File: config.mk
export PLATFORM = asap7
export DESIGN_NAME = controlado_memoria_flat
export DESIGN_NICKNAME = d
export VERILOG_FILES = /design/src/rtl/controlado_memoria_if.sv /design/src/rtl/controlado_memoria.sv /design/src/flat_wrapper.sv
export SDC_FILE = /design/constraint.sdc
export NUM_CORES = 1
export LEC_CHECK = 0
export ABC_AREA = 1
export ABC_CLOCK_PERIOD_IN_PS = 550
export BUFFER_PORTS_ARGS = -buffer_cell BUFx2_ASAP7_75t_R
export CORE_MARGIN = 1.2
export CORE_UTILIZATION = 45
export CORNER = WC
export DETAILED_ROUTE_END_ITERATION = 7
export GPL_ROUTABILITY_DRIVEN = 0
export HOLD_SLACK_MARGIN = 10.0
export PLACE_DENSITY = 0.81
export SETUP_SLACK_MARGIN = 5.0
export SYNTH_ARGS = -nofsm -noshare
export SYNTH_HDL_FRONTEND = slang
export SYNTH_SLANG_ARGS = --single-unit
File: constraint.sdc
# times in ps, capacitances in fF
create_clock -name clk -period 550 [get_ports clk]
set_input_delay 55 -clock clk [delete_from_list [all_inputs] [get_ports clk]]
set_output_delay 55 -clock clk [all_outputs]
set_load 2 [all_outputs]
File: src/rtl/controlado_memoria_if.sv
// Bus bundle between the board-RAM arbiter and its clients / the two player RAMs.
// slave: the arbiter side; master: whatever drives client requests and RAM read data.
interface controlado_memoria_if #(
  parameter int unsigned DW = 64,
  parameter int unsigned AW = 5
);
  logic [DW-1:0] data_memoria_jogadorUm;
  logic [DW-1:0] data_memoria_jogadorDois;

  logic          readyValidador;
  logic          validador_wrep1;
  logic          validador_wrep2;
  logic          validadoJogador;
  logic [AW-1:0] validador_addr;
  logic [DW-1:0] validador_data;

  logic          readyColisor;
  logic          colisor_wrep1;
  logic          colisor_wrep2;
  logic          jogadorColisor;
  logic [AW-1:0] colisor_addr;
  logic [DW-1:0] colisor_data;

  logic          readyCalculaPontuacao;
  logic [AW-1:0] pontuacao_readaddr;
  logic          jogadorPontuacao;

  logic [AW-1:0] vga_readAddr;
  logic          jogadorVGA;

  logic [DW-1:0] dataReadValidador;
  logic [DW-1:0] dataReadColisor;
  logic [DW-1:0] dataReadVGA;
  logic [DW-1:0] dataReadPontuacao;
  logic [DW-1:0] data;
  logic [AW-1:0] addr;
  logic          wrenP1;
  logic          wrenP2;

  modport slave (
    input  data_memoria_jogadorUm, data_memoria_jogadorDois,
    input  readyValidador, validador_wrep1, validador_wrep2, validadoJogador,
    input  validador_addr, validador_data,
    input  readyColisor, colisor_wrep1, colisor_wrep2, jogadorColisor,
    input  colisor_addr, colisor_data,
    input  readyCalculaPontuacao, pontuacao_readaddr, jogadorPontuacao,
    input  vga_readAddr, jogadorVGA,
    output dataReadValidador, dataReadColisor, dataReadVGA, dataReadPontuacao,
    output data, addr, wrenP1, wrenP2
  );

  modport master (
    output data_memoria_jogadorUm, data_memoria_jogadorDois,
    output readyValidador, validador_wrep1, validador_wrep2, validadoJogador,
    output validador_addr, validador_data,
    output readyColisor, colisor_wrep1, colisor_wrep2, jogadorColisor,
    output colisor_addr, colisor_data,
    output readyCalculaPontuacao, pontuacao_readaddr, jogadorPontuacao,
    output vga_readAddr, jogadorVGA,
    input  dataReadValidador, dataReadColisor, dataReadVGA, dataReadPontuacao,
    input  data, addr, wrenP1, wrenP2
  );
endinterface

File: src/rtl/controlado_memoria.sv
// Fixed-priority arbiter/mux for the two player board RAMs (validador > colisor > pontuacao > VGA).
// Define MEMCTRL_OUTREG_EN to register addr/data/wren (adds one cycle of write and read latency).
module controlado_memoria #(
  parameter int unsigned DW = 64,
  parameter int unsigned AW = 5
) (
  input logic                  clk,
  input logic                  resetGeral,
  controlado_memoria_if.slave  bus
);

  typedef enum logic [1:0] {GntVga, GntPont, GntCol, GntVal} grantT;

`ifdef MEMCTRL_OUTREG_EN
  localparam int unsigned Stages = 2;
`else
  localparam int unsigned Stages = 1;
`endif
  localparam int unsigned Last = Stages - 1;

  grantT         grant;
  logic          sel;
  logic [AW-1:0] addrC;
  logic [DW-1:0] dataC;
  logic          wrenP1C;
  logic          wrenP2C;

  always_comb begin
    grant   = GntVga;
    sel     = bus.jogadorVGA;
    addrC   = bus.vga_readAddr;
    dataC   = '0;
    wrenP1C = 1'b0;
    wrenP2C = 1'b0;
    if (bus.readyValidador) begin
      grant   = GntVal;
      sel     = bus.validadoJogador;
      addrC   = bus.validador_addr;
      dataC   = bus.validador_data;
      wrenP1C = bus.validador_wrep1;
      wrenP2C = bus.validador_wrep2;
    end else if (bus.readyColisor) begin
      grant   = GntCol;
      sel     = bus.jogadorColisor;
      addrC   = bus.colisor_addr;
      dataC   = bus.colisor_data;
      wrenP1C = bus.colisor_wrep1;
      wrenP2C = bus.colisor_wrep2;
    end else if (bus.readyCalculaPontuacao) begin
      grant   = GntPont;
      sel     = bus.jogadorPontuacao;
      addrC   = bus.pontuacao_readaddr;
    end
  end

`ifdef MEMCTRL_OUTREG_EN
  logic [AW-1:0] addrQ;
  logic [DW-1:0] dataQ;
  logic          wrenP1Q;
  logic          wrenP2Q;

  always_ff @(posedge clk or negedge resetGeral) begin
    if (!resetGeral) begin
      addrQ   <= '0;
      dataQ   <= '0;
      wrenP1Q <= 1'b0;
      wrenP2Q <= 1'b0;
    end else begin
      addrQ   <= addrC;
      dataQ   <= dataC;
      wrenP1Q <= wrenP1C;
      wrenP2Q <= wrenP2C;
    end
  end

  assign bus.addr   = addrQ;
  assign bus.data   = dataQ;
  assign bus.wrenP1 = wrenP1Q;
  assign bus.wrenP2 = wrenP2Q;
`else
  assign bus.addr   = addrC;
  assign bus.data   = dataC;
  assign bus.wrenP1 = wrenP1C;
  assign bus.wrenP2 = wrenP2C;
`endif

  // Owner/select travel alongside the RAM access so the returning word lands
  // in the client that issued it, even if the grant has since moved.
  grantT         grantPipe [Stages];
  logic          selPipe   [Stages];
  logic          validPipe [Stages];
  logic [DW-1:0] ramData;
  logic [DW-1:0] readVal;
  logic [DW-1:0] readCol;
  logic [DW-1:0] readPont;
  logic [DW-1:0] readVga;

  assign ramData = selPipe[Last] ? bus.data_memoria_jogadorDois : bus.data_memoria_jogadorUm;

  always_ff @(posedge clk or negedge resetGeral) begin
    if (!resetGeral) begin
      for (int i = 0; i < Stages; i++) begin
        grantPipe[i] <= GntVga;
        selPipe[i]   <= 1'b0;
        validPipe[i] <= 1'b0;
      end
      readVal  <= '0;
      readCol  <= '0;
      readPont <= '0;
      readVga  <= '0;
    end else begin
      grantPipe[0] <= grant;
      selPipe[0]   <= sel;
      validPipe[0] <= 1'b1;
      for (int i = 1; i < Stages; i++) begin
        grantPipe[i] <= grantPipe[i-1];
        selPipe[i]   <= selPipe[i-1];
        validPipe[i] <= validPipe[i-1];
      end
      if (validPipe[Last]) begin
        unique case (grantPipe[Last])
          GntVal:  readVal  <= ramData;
          GntCol:  readCol  <= ramData;
          GntPont: readPont <= ramData;
          GntVga:  readVga  <= ramData;
        endcase
      end
    end
  end

  assign bus.dataReadValidador = readVal;
  assign bus.dataReadColisor   = readCol;
  assign bus.dataReadPontuacao = readPont;
  assign bus.dataReadVGA       = readVga;

endmodule

File: src/flat_wrapper.sv
// flat-port wrapper written by rule: the top's interface ports become plain ports
module controlado_memoria_flat 
#(
  parameter int unsigned DW = 64,
  parameter int unsigned AW = 5
)
  (clk, resetGeral, bus_data_memoria_jogadorUm, bus_data_memoria_jogadorDois, bus_readyValidador, bus_validador_wrep1, bus_validador_wrep2, bus_validadoJogador, bus_validador_addr, bus_validador_data, bus_readyColisor, bus_colisor_wrep1, bus_colisor_wrep2, bus_jogadorColisor, bus_colisor_addr, bus_colisor_data, bus_readyCalculaPontuacao, bus_pontuacao_readaddr, bus_jogadorPontuacao, bus_vga_readAddr, bus_jogadorVGA, bus_dataReadValidador, bus_dataReadColisor, bus_dataReadVGA, bus_dataReadPontuacao, bus_data, bus_addr, bus_wrenP1, bus_wrenP2);
  controlado_memoria_if #(.DW(DW), .AW(AW)) bus_i ();
  input logic clk;
  input logic resetGeral;
  input wire logic [$bits(bus_i.data_memoria_jogadorUm)-1:0] bus_data_memoria_jogadorUm;
  input wire logic [$bits(bus_i.data_memoria_jogadorDois)-1:0] bus_data_memoria_jogadorDois;
  input wire logic [$bits(bus_i.readyValidador)-1:0] bus_readyValidador;
  input wire logic [$bits(bus_i.validador_wrep1)-1:0] bus_validador_wrep1;
  input wire logic [$bits(bus_i.validador_wrep2)-1:0] bus_validador_wrep2;
  input wire logic [$bits(bus_i.validadoJogador)-1:0] bus_validadoJogador;
  input wire logic [$bits(bus_i.validador_addr)-1:0] bus_validador_addr;
  input wire logic [$bits(bus_i.validador_data)-1:0] bus_validador_data;
  input wire logic [$bits(bus_i.readyColisor)-1:0] bus_readyColisor;
  input wire logic [$bits(bus_i.colisor_wrep1)-1:0] bus_colisor_wrep1;
  input wire logic [$bits(bus_i.colisor_wrep2)-1:0] bus_colisor_wrep2;
  input wire logic [$bits(bus_i.jogadorColisor)-1:0] bus_jogadorColisor;
  input wire logic [$bits(bus_i.colisor_addr)-1:0] bus_colisor_addr;
  input wire logic [$bits(bus_i.colisor_data)-1:0] bus_colisor_data;
  input wire logic [$bits(bus_i.readyCalculaPontuacao)-1:0] bus_readyCalculaPontuacao;
  input wire logic [$bits(bus_i.pontuacao_readaddr)-1:0] bus_pontuacao_readaddr;
  input wire logic [$bits(bus_i.jogadorPontuacao)-1:0] bus_jogadorPontuacao;
  input wire logic [$bits(bus_i.vga_readAddr)-1:0] bus_vga_readAddr;
  input wire logic [$bits(bus_i.jogadorVGA)-1:0] bus_jogadorVGA;
  output wire logic [$bits(bus_i.dataReadValidador)-1:0] bus_dataReadValidador;
  output wire logic [$bits(bus_i.dataReadColisor)-1:0] bus_dataReadColisor;
  output wire logic [$bits(bus_i.dataReadVGA)-1:0] bus_dataReadVGA;
  output wire logic [$bits(bus_i.dataReadPontuacao)-1:0] bus_dataReadPontuacao;
  output wire logic [$bits(bus_i.data)-1:0] bus_data;
  output wire logic [$bits(bus_i.addr)-1:0] bus_addr;
  output wire logic [$bits(bus_i.wrenP1)-1:0] bus_wrenP1;
  output wire logic [$bits(bus_i.wrenP2)-1:0] bus_wrenP2;
  assign bus_i.data_memoria_jogadorUm = bus_data_memoria_jogadorUm;
  assign bus_i.data_memoria_jogadorDois = bus_data_memoria_jogadorDois;
  assign bus_i.readyValidador = bus_readyValidador;
  assign bus_i.validador_wrep1 = bus_validador_wrep1;
  assign bus_i.validador_wrep2 = bus_validador_wrep2;
  assign bus_i.validadoJogador = bus_validadoJogador;
  assign bus_i.validador_addr = bus_validador_addr;
  assign bus_i.validador_data = bus_validador_data;
  assign bus_i.readyColisor = bus_readyColisor;
  assign bus_i.colisor_wrep1 = bus_colisor_wrep1;
  assign bus_i.colisor_wrep2 = bus_colisor_wrep2;
  assign bus_i.jogadorColisor = bus_jogadorColisor;
  assign bus_i.colisor_addr = bus_colisor_addr;
  assign bus_i.colisor_data = bus_colisor_data;
  assign bus_i.readyCalculaPontuacao = bus_readyCalculaPontuacao;
  assign bus_i.pontuacao_readaddr = bus_pontuacao_readaddr;
  assign bus_i.jogadorPontuacao = bus_jogadorPontuacao;
  assign bus_i.vga_readAddr = bus_vga_readAddr;
  assign bus_i.jogadorVGA = bus_jogadorVGA;
  assign bus_dataReadValidador = bus_i.dataReadValidador;
  assign bus_dataReadColisor = bus_i.dataReadColisor;
  assign bus_dataReadVGA = bus_i.dataReadVGA;
  assign bus_dataReadPontuacao = bus_i.dataReadPontuacao;
  assign bus_data = bus_i.data;
  assign bus_addr = bus_i.addr;
  assign bus_wrenP1 = bus_i.wrenP1;
  assign bus_wrenP2 = bus_i.wrenP2;
  controlado_memoria #(.DW(DW), .AW(AW)) u_core (.clk(clk), .resetGeral(resetGeral), .bus(bus_i));
endmodule
==> run summary, run 1 <==
Status: finished, final reports clean
Number of global-route vias before repair: 17000
Hold Violations, Final: 0
Longest Clk Path Bufs: 3
Pwr/cell area: 5280 nW/um2
Vias per std cell: 6.81
# rows: 81
Minimum clock period: 497 ps
# nets final: 2759
Fin area: 282 um2
Synth area leader: DFFASRHQNx1
Total core area: 481 um2
Largest net degree at the start of global routing: 71
Routed wl M4: 973 um
Syn Std Cell Area: 218 um2
PortBufs: 615
Worst hold path class: primary input to flip-flop
Vias: 18000
Reg clk slew, reported paths: 23 ps
Main combinational cell family by area after synthesis: compound AO/OA/AOI/OAI gates
CTS tree: built
Leading post-synthesis cells by cell area: DFFASRHQNx1 (45%), AOI21x1 (14%), OAI21x1 (14%)
Part of the cycle the worst path needs: 90.3%
Compound-Gate Fraction of Synth Area: 30.7%
Fin Clk Skew: 16.4 ps
Adder-Cell Fraction of Synth Area: 0%
DRC: 0
Count of cell types in the netlist: 17
Pleak: 2.57 uW
Max-cap violations: 0
M2 WL: 1940 um
Slew Limit Fails: 0
GRT Total Usage: 13.0%
Crit path max fanout: 37
Starting Density: 45.5%
Detailed placer's ending HPWL: 5210 um
Routed WL: 6610 um
Highest Clock Rate: 2010 MHz
Setup TNS: 0 ps
Xor and xnor fraction of the mapped netlist area: 0%
1st-iter DRT viols: 359
P&R area growth vs syn: 29.2%
Critical path endpoint category: flip-flop
Yosys warnings: 1
Power Total: 1490 uW
Yosys top cell area share: 45.1%
Root Driver: BUFx8
Drt pass-1 iters: 4
Die X-Extent: 24.4 um
Worst-Skew Late Latency: 126 ps
First-pass GRT wire length: 9730 um
Slew HR: 16.6%
Slew @ Worst Pin: 267 ps
Cells after Synth: 1588
Simple-Gate Fraction of Synth Area: 11.7%
Critical Path AT: 601 ps
M3 WL post-DR: 3190 um
Mean Syn Cell Area: 0.138 um2
Post-route ant nets: 0
H-tree levels: 1
CTS Sinks: 260
Avg WL per Cell: 2.50 um
Sequential cell area fraction in the yosys report: 45.1%
Final setup violation count: 0
DP Area: 271 um2
Maximum vdd drop: 4.09 mV
Die Ht: 24.4 um
Fraction of layout cells with a size suffix above 1: 35.9%
Unrepaired setup endpoints after global routing: no
TritonCTS Buffers: 16
Die Area: 597 um2
Setup CP Type: flip-flop to flip-flop
Antenna diodes: 0
Yosys reg bits: 260
Req. time, crit path: 654 ps
Worst setup SP type: flip-flop
Total gr overflow: 0
Ports: 616
==> placed cells by master (no fill, tap or decap), types with 6 or more instances in the layout <==
master	instances
BUFx2	694
INVx1	330
AOI21x1	262
OAI21x1	262
TIEHIx1	261
DFFASRHQNx1	260
AND2x2	144
NOR2x1	138
AO21x1	67
BUFx6f	14
BUFx16f	13
NAND2x1	8
BUFx5	7
BUFx8	6
==> per-stage QoR <==
| stage | hold WS [ps] | std cells | worst slack, ps | util, % |
|---|---|---|---|---|
| 6_report | 11.7 | 2641 | 53.1 | 58.7 |
| 5_1_grt | 10.0 | 2641 | 41.6 | 58.7 |
| 4_1_cts | 10.0 | 2635 | 57.3 | 58.6 |
| 3_5_place_dp | 84.9 | 2548 | 64.7 | 56.3 |
| 3_3_place_gp | 86.2 | 2548 | 67.8 | 56.3 |
| 2_1_floorplan | 26.8 | 1848 | 238 | - |
==> cell usage after synthesis <==
library cell,instances
INVx1,330
AOI21x1,262
OAI21x1,262
DFFASRHQNx1,260
AND2x2,144
NOR2x1,138
AO21x1,67
BUFx3,50
BUFx6f,26
BUFx2,21
BUFx12f,8
NAND2x1,8
BUFx4f,6
BUFx5,3
INVx4,1
NAND2x2,1
TIEHIx1,1
==> repair_timing <==
item                                   4_1_cts  5_1_grt
hold buffers                                60        6
endpoints found under the hold margin      175        8
setup buffers                                0        0
==> kinds of logic (layout without fill, tap and decap cells) <==
family	after synthesis	count (layout)
buffers and inverters	445	1076
AO/OA/AOI/OAI	591	591
flip-flops	260	260
other	1	261
AND/OR/NAND/NOR	291	291
==> worst max-delay path, stage by stage (launching register included) <==
cell and delay [ps]:
DFFASRHQNx1 157, INVx11 57, NAND2x2 120, BUFx6f 88
OAI21x1 26
==> metal layers <==
layer  vias up  share of wire, %  global-route usage (%)
M7           -                 0                       0
M6           0             0.060                       0
M3        1551                48                    27.2
M5           4               7.7                    5.31
M1        6419                 -                       -
M4         370                15                    5.97
M2        9652                29                    25.6
==> worst paths after layout <==
check | start | endpoint | slack [ps] | cells past startpoint
max in group asynchronous | resetGeral | u_core.bus.dataReadPontuacao[15]$_DFFE_PN0P_ | 450 | 4
min in group asynchronous | resetGeral | u_core.bus.dataReadVGA[36]$_DFFE_PN0P_ | 18 | 4
worst min register to register | u_core.bus.dataReadPontuacao[33]$_DFFE_PN0P_ | u_core.bus.dataReadPontuacao[33]$_DFFE_PN0P_ | 94 | 3
worst max register to register | u_core.grantPipe[0]$_DFF_PN0_ | u_core.bus.dataReadPontuacao[12]$_DFFE_PN0P_ | 53 | 4
worst max-delay path | u_core.grantPipe[0]$_DFF_PN0_ | u_core.bus.dataReadPontuacao[12]$_DFFE_PN0P_ | 53 | 4
worst min-delay path | bus_data_memoria_jogadorDois[3] | u_core.bus.dataReadPontuacao[3]$_DFFE_PN0P_ | 12 | 5
==> sequential cells by signal (all words and copies together) (netlist names) <==
register / cells
u_core.bus.dataReadColisor: 64
u_core.bus.dataReadPontuacao: 64
u_core.bus.dataReadVGA: 64
u_core.bus.dataReadValidador: 64
u_core.grantPipe: 2
u_core.selPipe: 1
u_core.validPipe: 1
==> layout make-up <==
| class | instances | area (um2) |
|---|---|---|
| Clock buffer | 23 | 5.70 |
| Clock inverter | 4 | 0.875 |
| Fill cell | 2425 | 198 |
| Inverter | 331 | 14.6 |
| Multi-Input combinational cell | 882 | 92.5 |
| Sequential cell | 260 | 98.6 |
| Tap cell | 162 | 4.72 |
| Tie cell | 261 | 11.4 |
| Timing Repair Buffer | 718 | 53.9 |
==> report_power, final <==
group / switching (uW) / leakage [uW] / internal (uW)
Sequential: 27.3 / 0.651 / 522
Clock: 156 / 0.130 / 173
Combinational: 378 / 1.79 / 233
(Power assumes the default switching activity.)
==> run 2: changes to the inputs <==
--- a/config.mk
+++ b/config.mk
@@ -5,16 +5,17 @@
 export SDC_FILE = /design/constraint.sdc
 export NUM_CORES = 1
 export LEC_CHECK = 0
-export ABC_AREA = 1
+export ABC_AREA = 0
 export ABC_CLOCK_PERIOD_IN_PS = 550
 export BUFFER_PORTS_ARGS = -buffer_cell BUFx2_ASAP7_75t_R
 export CORE_MARGIN = 1.2
-export CORE_UTILIZATION = 45
+export CORE_UTILIZATION = 35
 export CORNER = WC
+export CTS_BUF_LIST = BUFx4_ASAP7_75t_R
 export DETAILED_ROUTE_END_ITERATION = 7
 export GPL_ROUTABILITY_DRIVEN = 0
 export HOLD_SLACK_MARGIN = 10.0
-export PLACE_DENSITY = 0.81
+export PLACE_DENSITY = 0.68
 export SETUP_SLACK_MARGIN = 5.0
 export SYNTH_ARGS = -nofsm -noshare
 export SYNTH_HDL_FRONTEND = slang
==> run 2 against run 1 <==
- setup slack got worse by 8.4 ps
- flip-flop and latch count did not move
- power rose by 5.7%
- non-clock buffer count rose by 150
- combinational power rose by 8.2%
- first-iteration DRC count fell by 11%
- critical path depth did not move
- hold slack improved by 7.7 ps
- count of clock-buffer cells in the layout rose by 47
- clock skew fell by 4.7 ps
- utilization fell by 10 points
- global-route usage fell by 1.4 points
- largest cell class unchanged
==> run summary, run 2 <==
Mean Syn Cell Area: 0.153 um2
Top-count cell post-synth: INVx1
Setup CP Type: flip-flop to flip-flop
TritonCTS Buffers: 47
Fraction of registers with async set/reset: 100%
Detailed placer's ending HPWL: 5330 um
Fin area: 289 um2
Worst-Skew Late Latency: 148 ps
Flop pwr share: 36.4%
Hold EP: u_core.grantPipe[1]$_DFF_PN0_
Leading post-synthesis cells by cell area: DFFASRHQNx1 (47%), AO31x2 (14%), OA21x2 (12%)
Slew HR: 8.13%
Largest net degree at the start of global routing: 73
Hold path depth: 4
Worst hold slack: 19.4 ps
Minimum clock period: 505 ps
Reg clk slew, reported paths: 27 ps
Unrepaired setup endpoints after global routing: no
Synth area leader: DFFASRHQNx1
Setup Fix Bufs, Post-CTS: 0
Cells after Synth: 1376
Post-synth top cells: INVx1 (262), DFFASRHQNx1 (260), OA21x2 (256)
GRT Total Usage: 11.7%
Cell internal pwr: 1050 uW
Pwr/cell area: 5460 nW/um2
Worst hold path class: primary input to flip-flop
Reg2Reg Setup Slack: 45 ps
Yosys warnings: 1
Crit path max fanout: 72
Number of global-route vias before repair: 17100
Yosys top cell area share: 46.7%
Slew Limit Fails: 0
Largest delay share family, worst path: buffers and inverters
Critical Path AT: 616 ps
Routed wl M4: 942 um
Max-cap violations: 0
Reg2Reg Depth: 4
H-tree levels: 2
Reg2reg start: u_core.grantPipe[1]$_DFF_PN0_
Fin Clk Skew: 11.7 ps
Most used DFF post-synth: DFFASRHQNx1
Drt pass-1 iters: 5
DP Area: 265 um2
Vias: 18500
First-pass GRT wire length: 10500 um
Logic pwr share: 42.0%
NetSw: 525 uW
Critical path endpoint category: flip-flop
Yosys reg bits: 260
DRC: 0
Die X-Extent: 26.9 um
Vias per std cell: 7.00
Part of the cycle the worst path needs: 91.9%
Sequential cell area fraction in the yosys report: 46.7%
Ports: 616
Max stage delay on crit path: 133 ps
Req. time, crit path: 660 ps
M2 WL: 2340 um
Status: finished, final reports clean
CTS tree: built
Worst setup SP type: flip-flop
Total core area: 594 um2
Clock power share: 21.5%
Post-route ant nets: 0
Longest Clk Path Bufs: 3
Total gr overflow: 0
Highest Clock Rate: 1980 MHz
Fraction of layout cells with a size suffix above 1: 57.2%
PortBufs: 615
Antenna diodes: 0
Most frequent cells in the layout: BUFx2 (837), TIEHIx1 (261), INVx1 (260), DFFASRHQNx1 (260), OA21x2 (256)
Starting Density: 35.5%
# nets final: 2722
Crit-path cells: BUFx3 > BUFx6f > AO31x2 > OA21x2
Slew @ Worst Pin: 294 ps
# fillers: 2872
Commonest non-fill, non-tap cell in the layout: BUFx2
Bufs and invs on worst path: 2
Setup TNS: 0 ps
CTS Sinks: 260
Routed WL: 7350 um
Final setup violation count: 0
Avg WL per Cell: 2.79 um
Worst Hold Launch: bus_readyValidador
Root Driver: BUFx4
Die Ht: 26.9 um
1st-iter DRT viols: 320
Maximum vdd drop: 1.59 mV
# rows: 90
Power Total: 1580 uW
Count of cell types in the netlist: 21
Net Sw Frac: 33.3%
Cell Count Post-Placement: 2349
Final cell count without fillers: 2638
P&R area growth vs syn: 36.9%
Pleak: 2.60 uW
M3 WL post-DR: 3480 um
Die Area: 726 um2
Worst R2R End: u_core.bus.dataReadVGA[49]$_DFFE_PN0P_
Hold Violations, Final: 0
CP max stage cell: DFFASRHQNx1
Syn Std Cell Area: 211 um2
run 2: changes by cell type after synthesis, sizes merged, moves of 6 or more:
cell / change
AND2: -80
AO21: +62
AO22: +66
AO221: +6
AO31: +128
AOI21: -262
BUF: +6
INV: -68
NAND2: +56
NOR2: -135
OA21: +256
OA211: +6
OAI21: -262
OR2: +6
run 2: repair_timing:
action                                  CTS  global route
hold buffers                            195            20
endpoints found under the setup margin    0             0
hold endpoints to repair                321            31
run 2: worst reg2reg max path, delay by kind of cell (launching register included):
family,cells,stage delay [ps]
buf+inv,2,168
flops,1,133
compound gates,2,167
run 2: worst max path at each step:
stage | from | end | slack (ps) | cells after the start
global placement | u_core.grantPipe[1]$_DFF_PN0_ | u_core.bus.dataReadVGA[52]$_DFFE_PN0P_ | 89 | 4
detailed placement | u_core.grantPipe[1]$_DFF_PN0_ | u_core.bus.dataReadVGA[49]$_DFFE_PN0P_ | 89 | 4
global route | u_core.grantPipe[1]$_DFF_PN0_ | u_core.bus.dataReadVGA[49]$_DFFE_PN0P_ | 37 | 4
floorplan | u_core.validPipe$_DFF_PN0_ | u_core.bus.dataReadColisor[60]$_DFFE_PN0P_ | 204 | 5
finish | u_core.grantPipe[1]$_DFF_PN0_ | u_core.bus.dataReadVGA[49]$_DFFE_PN0P_ | 45 | 4
CTS | u_core.grantPipe[1]$_DFF_PN0_ | u_core.bus.dataReadVGA[49]$_DFFE_PN0P_ | 78 | 4
run 2: area by class of cell:
type	instances	area (um2)	share of cell area, %
Clock buffer	70	7.14	2.48
Timing Repair Buffer	868	64.5	22.3
Multi-Input combinational cell	732	89.9	31.1
Tap cell	180	5.25	1.82
Clock inverter	4	0.292	0.101
Inverter	263	11.6	4.03
Tie cell	261	11.4	3.96
Sequential cell	260	98.6	34.2
run 2: power by group through the flow:
stage          Combinational, uW  Clock, uW  Sequential, uW
2_1_floorplan                425          0             578
3_3_place_gp                 628          0             582
3_5_place_dp                 633          0             583
4_1_cts                      661        342             574
5_1_grt                      692        360             579
6_report                     663        340             574
run 2: cell families after synthesis:
family | count (synthesis) | share of synthesized area (%)
buffers and inverters | 383 | 10.6
flip-flops | 260 | 46.7
other | 1 | 0.0207
AO/OA/AOI/OAI | 591 | 36.8
AND/OR/NAND/NOR | 141 | 5.86
run 2: through the flow:
step | utilization (%) | setup WS, ps
3_3_place_gp | 44.6 | 88.7
2_1_floorplan | - | 204
4_1_cts | 48.3 | 77.7
3_5_place_dp | 44.6 | 89.5
6_report | 48.6 | 44.7
5_1_grt | 48.6 | 37.4
run 2: routing by layer:
layer  share of wire (%)  vias up  GRT usage (%)
M5                   8.0        2           5.56
M4                    13      415           5.23
M3                    47     1576           23.6
M1                     -     6426              -
M2                    32    10000           23.1
M6                     0        0              0
M7                     0        -              0
==> run 3: changes to the inputs <==
--- a/config.mk
+++ b/config.mk
@@ -8,13 +8,12 @@
 export ABC_AREA = 0
 export ABC_CLOCK_PERIOD_IN_PS = 550
 export BUFFER_PORTS_ARGS = -buffer_cell BUFx2_ASAP7_75t_R
-export CORE_MARGIN = 1.2
+export CORE_MARGIN = 1
 export CORE_UTILIZATION = 35
 export CORNER = WC
 export CTS_BUF_LIST = BUFx4_ASAP7_75t_R
 export DETAILED_ROUTE_END_ITERATION = 7
 export GPL_ROUTABILITY_DRIVEN = 0
-export HOLD_SLACK_MARGIN = 10.0
 export PLACE_DENSITY = 0.68
 export SETUP_SLACK_MARGIN = 5.0
 export SYNTH_ARGS = -nofsm -noshare
==> run 3 against run 2 <==
- setup slack better by 52 ps
- power grew 0.38%
- final cell count is 0.68% lower
- cell area fell by 0.25%
- count of clock-buffer cells in the layout unchanged
- non-clock buffer count fell by 28
- die area fell by 2.9%
- combinational power down 1%
- clock skew is 0.27 ps lower
- sequential share of layout area grew 0.086 points
- critical path type unchanged
- largest cell class unchanged
==> run summary, run 3 (synthesis gave the netlist of run 2 again) <==
Status: finished, final reports clean
Slew @ Worst Pin: 313 ps
1st-iter DRT viols: 348
Number of global-route vias before repair: 16900
PortBufs: 615
M2 WL: 2310 um
Bufs and invs on worst path: 2
Unrepaired setup endpoints after global routing: no
Fraction of layout cells with a size suffix above 1: 56.9%
Longest Clk Path Bufs: 3
Slew Limit Fails: 0
Slew HR: 2.10%
Pwr/cell area: 5500 nW/um2
Avg WL per Cell: 2.73 um
Req. time, crit path: 663 ps
Critical Path AT: 566 ps
Commonest non-fill, non-tap cell in the layout: BUFx2
Part of the cycle the worst path needs: 82.4%
GRT Total Usage: 11.6%
Total gr overflow: 0
CP max stage cell: BUFx2
DRC: 0
Maximum vdd drop: 1.56 mV
Crit-path cells: BUFx6f > BUFx2 > AO31x2 > OA21x2
Detailed placer's ending HPWL: 5180 um
Root Driver: BUFx4
CTS Sinks: 260
# rows: 90
Worst-Skew Late Latency: 148 ps
Max stage delay on crit path: 117 ps
Die X-Extent: 26.5 um
Reg clk slew, reported paths: 29 ps
Worst hold path class: primary input to flip-flop
Routed WL: 7140 um
H-tree levels: 2
Total core area: 596 um2
Crit path max fanout: 59
Dpl ws: 96.8 ps
Final cell count without fillers: 2620
Post-route ant nets: 0
Largest net degree at the start of global routing: 87
Most frequent cells in the layout: BUFx2 (811), TIEHIx1 (261), INVx1 (260), DFFASRHQNx1 (260), OA21x2 (256)
Setup TNS: 0 ps
Starting Density: 35.4%
CTS tree: built
Largest delay share family, worst path: buffers and inverters
Max-cap violations: 0
M3 WL post-DR: 3300 um
Hold Violations, Final: 0
Highest Clock Rate: 2210 MHz
Pleak: 2.60 uW
Antenna diodes: 0
Worst setup SP type: flip-flop
Critical path endpoint category: flip-flop
Fin Clk Skew: 11.4 ps
Minimum clock period: 453 ps
Slack of the critical path: 97.0 ps
Routed wl M4: 947 um
Vias per std cell: 7.04
Die Area: 705 um2
P&R area growth vs syn: 36.5%
# nets final: 2696
Drt pass-1 iters: 4
Setup CP Type: flip-flop to flip-flop
First-pass GRT wire length: 10100 um
Vias: 18500
Cell Count Post-Placement: 2351
TritonCTS Buffers: 49
Ports: 616
Final setup violation count: 0
Die Ht: 26.5 um
# fillers: 2846
==> run 3: through the flow <==
stage	hold WS, ps	utilization [%]	power [uW]	instance area, um2
2_1_floorplan	26.8	-	1000	222
3_3_place_gp	89.2	44.6	1210	266
4_1_cts	0.111	47.4	1580	282
3_5_place_dp	87.5	44.6	1210	266
6_report	12.4	48.3	1580	288
5_1_grt	0.101	48.3	1640	288
==> run 3: power breakdown <==
group / internal (uW) / switching [uW]
combinational: 332 / 322
sequential: 535 / 37.8
clock: 182 / 171
total: 1050 / 530
==> run 3: timing repair <==
| item | CTS | global route |
|---|---|---|
| endpoints found under the hold margin | 328 | 130 |
| hold buffers | 115 | 68 |
| setup buffers | 0 | 0 |
==> run 3: worst paths after layout <==
| kind | startpoint | to | slack [ps] | cells past startpoint |
|---|---|---|---|---|
| worst max-delay path | u_core.grantPipe[0]$_DFF_PN0_ | u_core.bus.dataReadVGA[35]$_DFFE_PN0P_ | 97 | 4 |
| worst min-delay path | bus_data_memoria_jogadorDois[25] | u_core.bus.dataReadPontuacao[25]$_DFFE_PN0P_ | 12 | 4 |
| worst max register to register | u_core.grantPipe[0]$_DFF_PN0_ | u_core.bus.dataReadVGA[35]$_DFFE_PN0P_ | 97 | 4 |
| worst min register to register | u_core.bus.dataReadValidador[4]$_DFFE_PN0P_ | u_core.bus.dataReadValidador[4]$_DFFE_PN0P_ | 103 | 2 |
| max in group asynchronous | resetGeral | u_core.bus.dataReadVGA[21]$_DFFE_PN0P_ | 450 | 5 |
| min in group asynchronous | resetGeral | u_core.bus.dataReadValidador[27]$_DFFE_PN0P_ | 26 | 5 |
==> run 3: final cells by class <==
type                       count  area, um2  area share [%]
timing repair buffer         840       63.1            21.9
inverter                     263       11.6            4.04
multi-input combinational    732       89.9            31.2
clock inverter                14      0.875           0.304
tap                          180       5.25            1.82
clock buffer                  70       7.14            2.48
tie                          261       11.4            3.97
sequential                   260       98.6            34.2
==> run 3: metal layers <==
| layer | global-route usage [%] | share of wire [%] | up-vias |
|---|---|---|---|
| M7 | 0.500 | 0.49 | - |
| M6 | 0 | 0.014 | 8 |
| M5 | 5.39 | 7.6 | 8 |
| M4 | 5.50 | 13 | 448 |
| M3 | 22.6 | 46 | 1526 |
| M2 | 23.4 | 32 | 10100 |
| M1 | - | - | 6382 |
==> run 3: worst min-delay path: stages <==
cell and delay (ps):
BUFx2 23, BUFx2 26, AO21x1 41, OA21x2 40
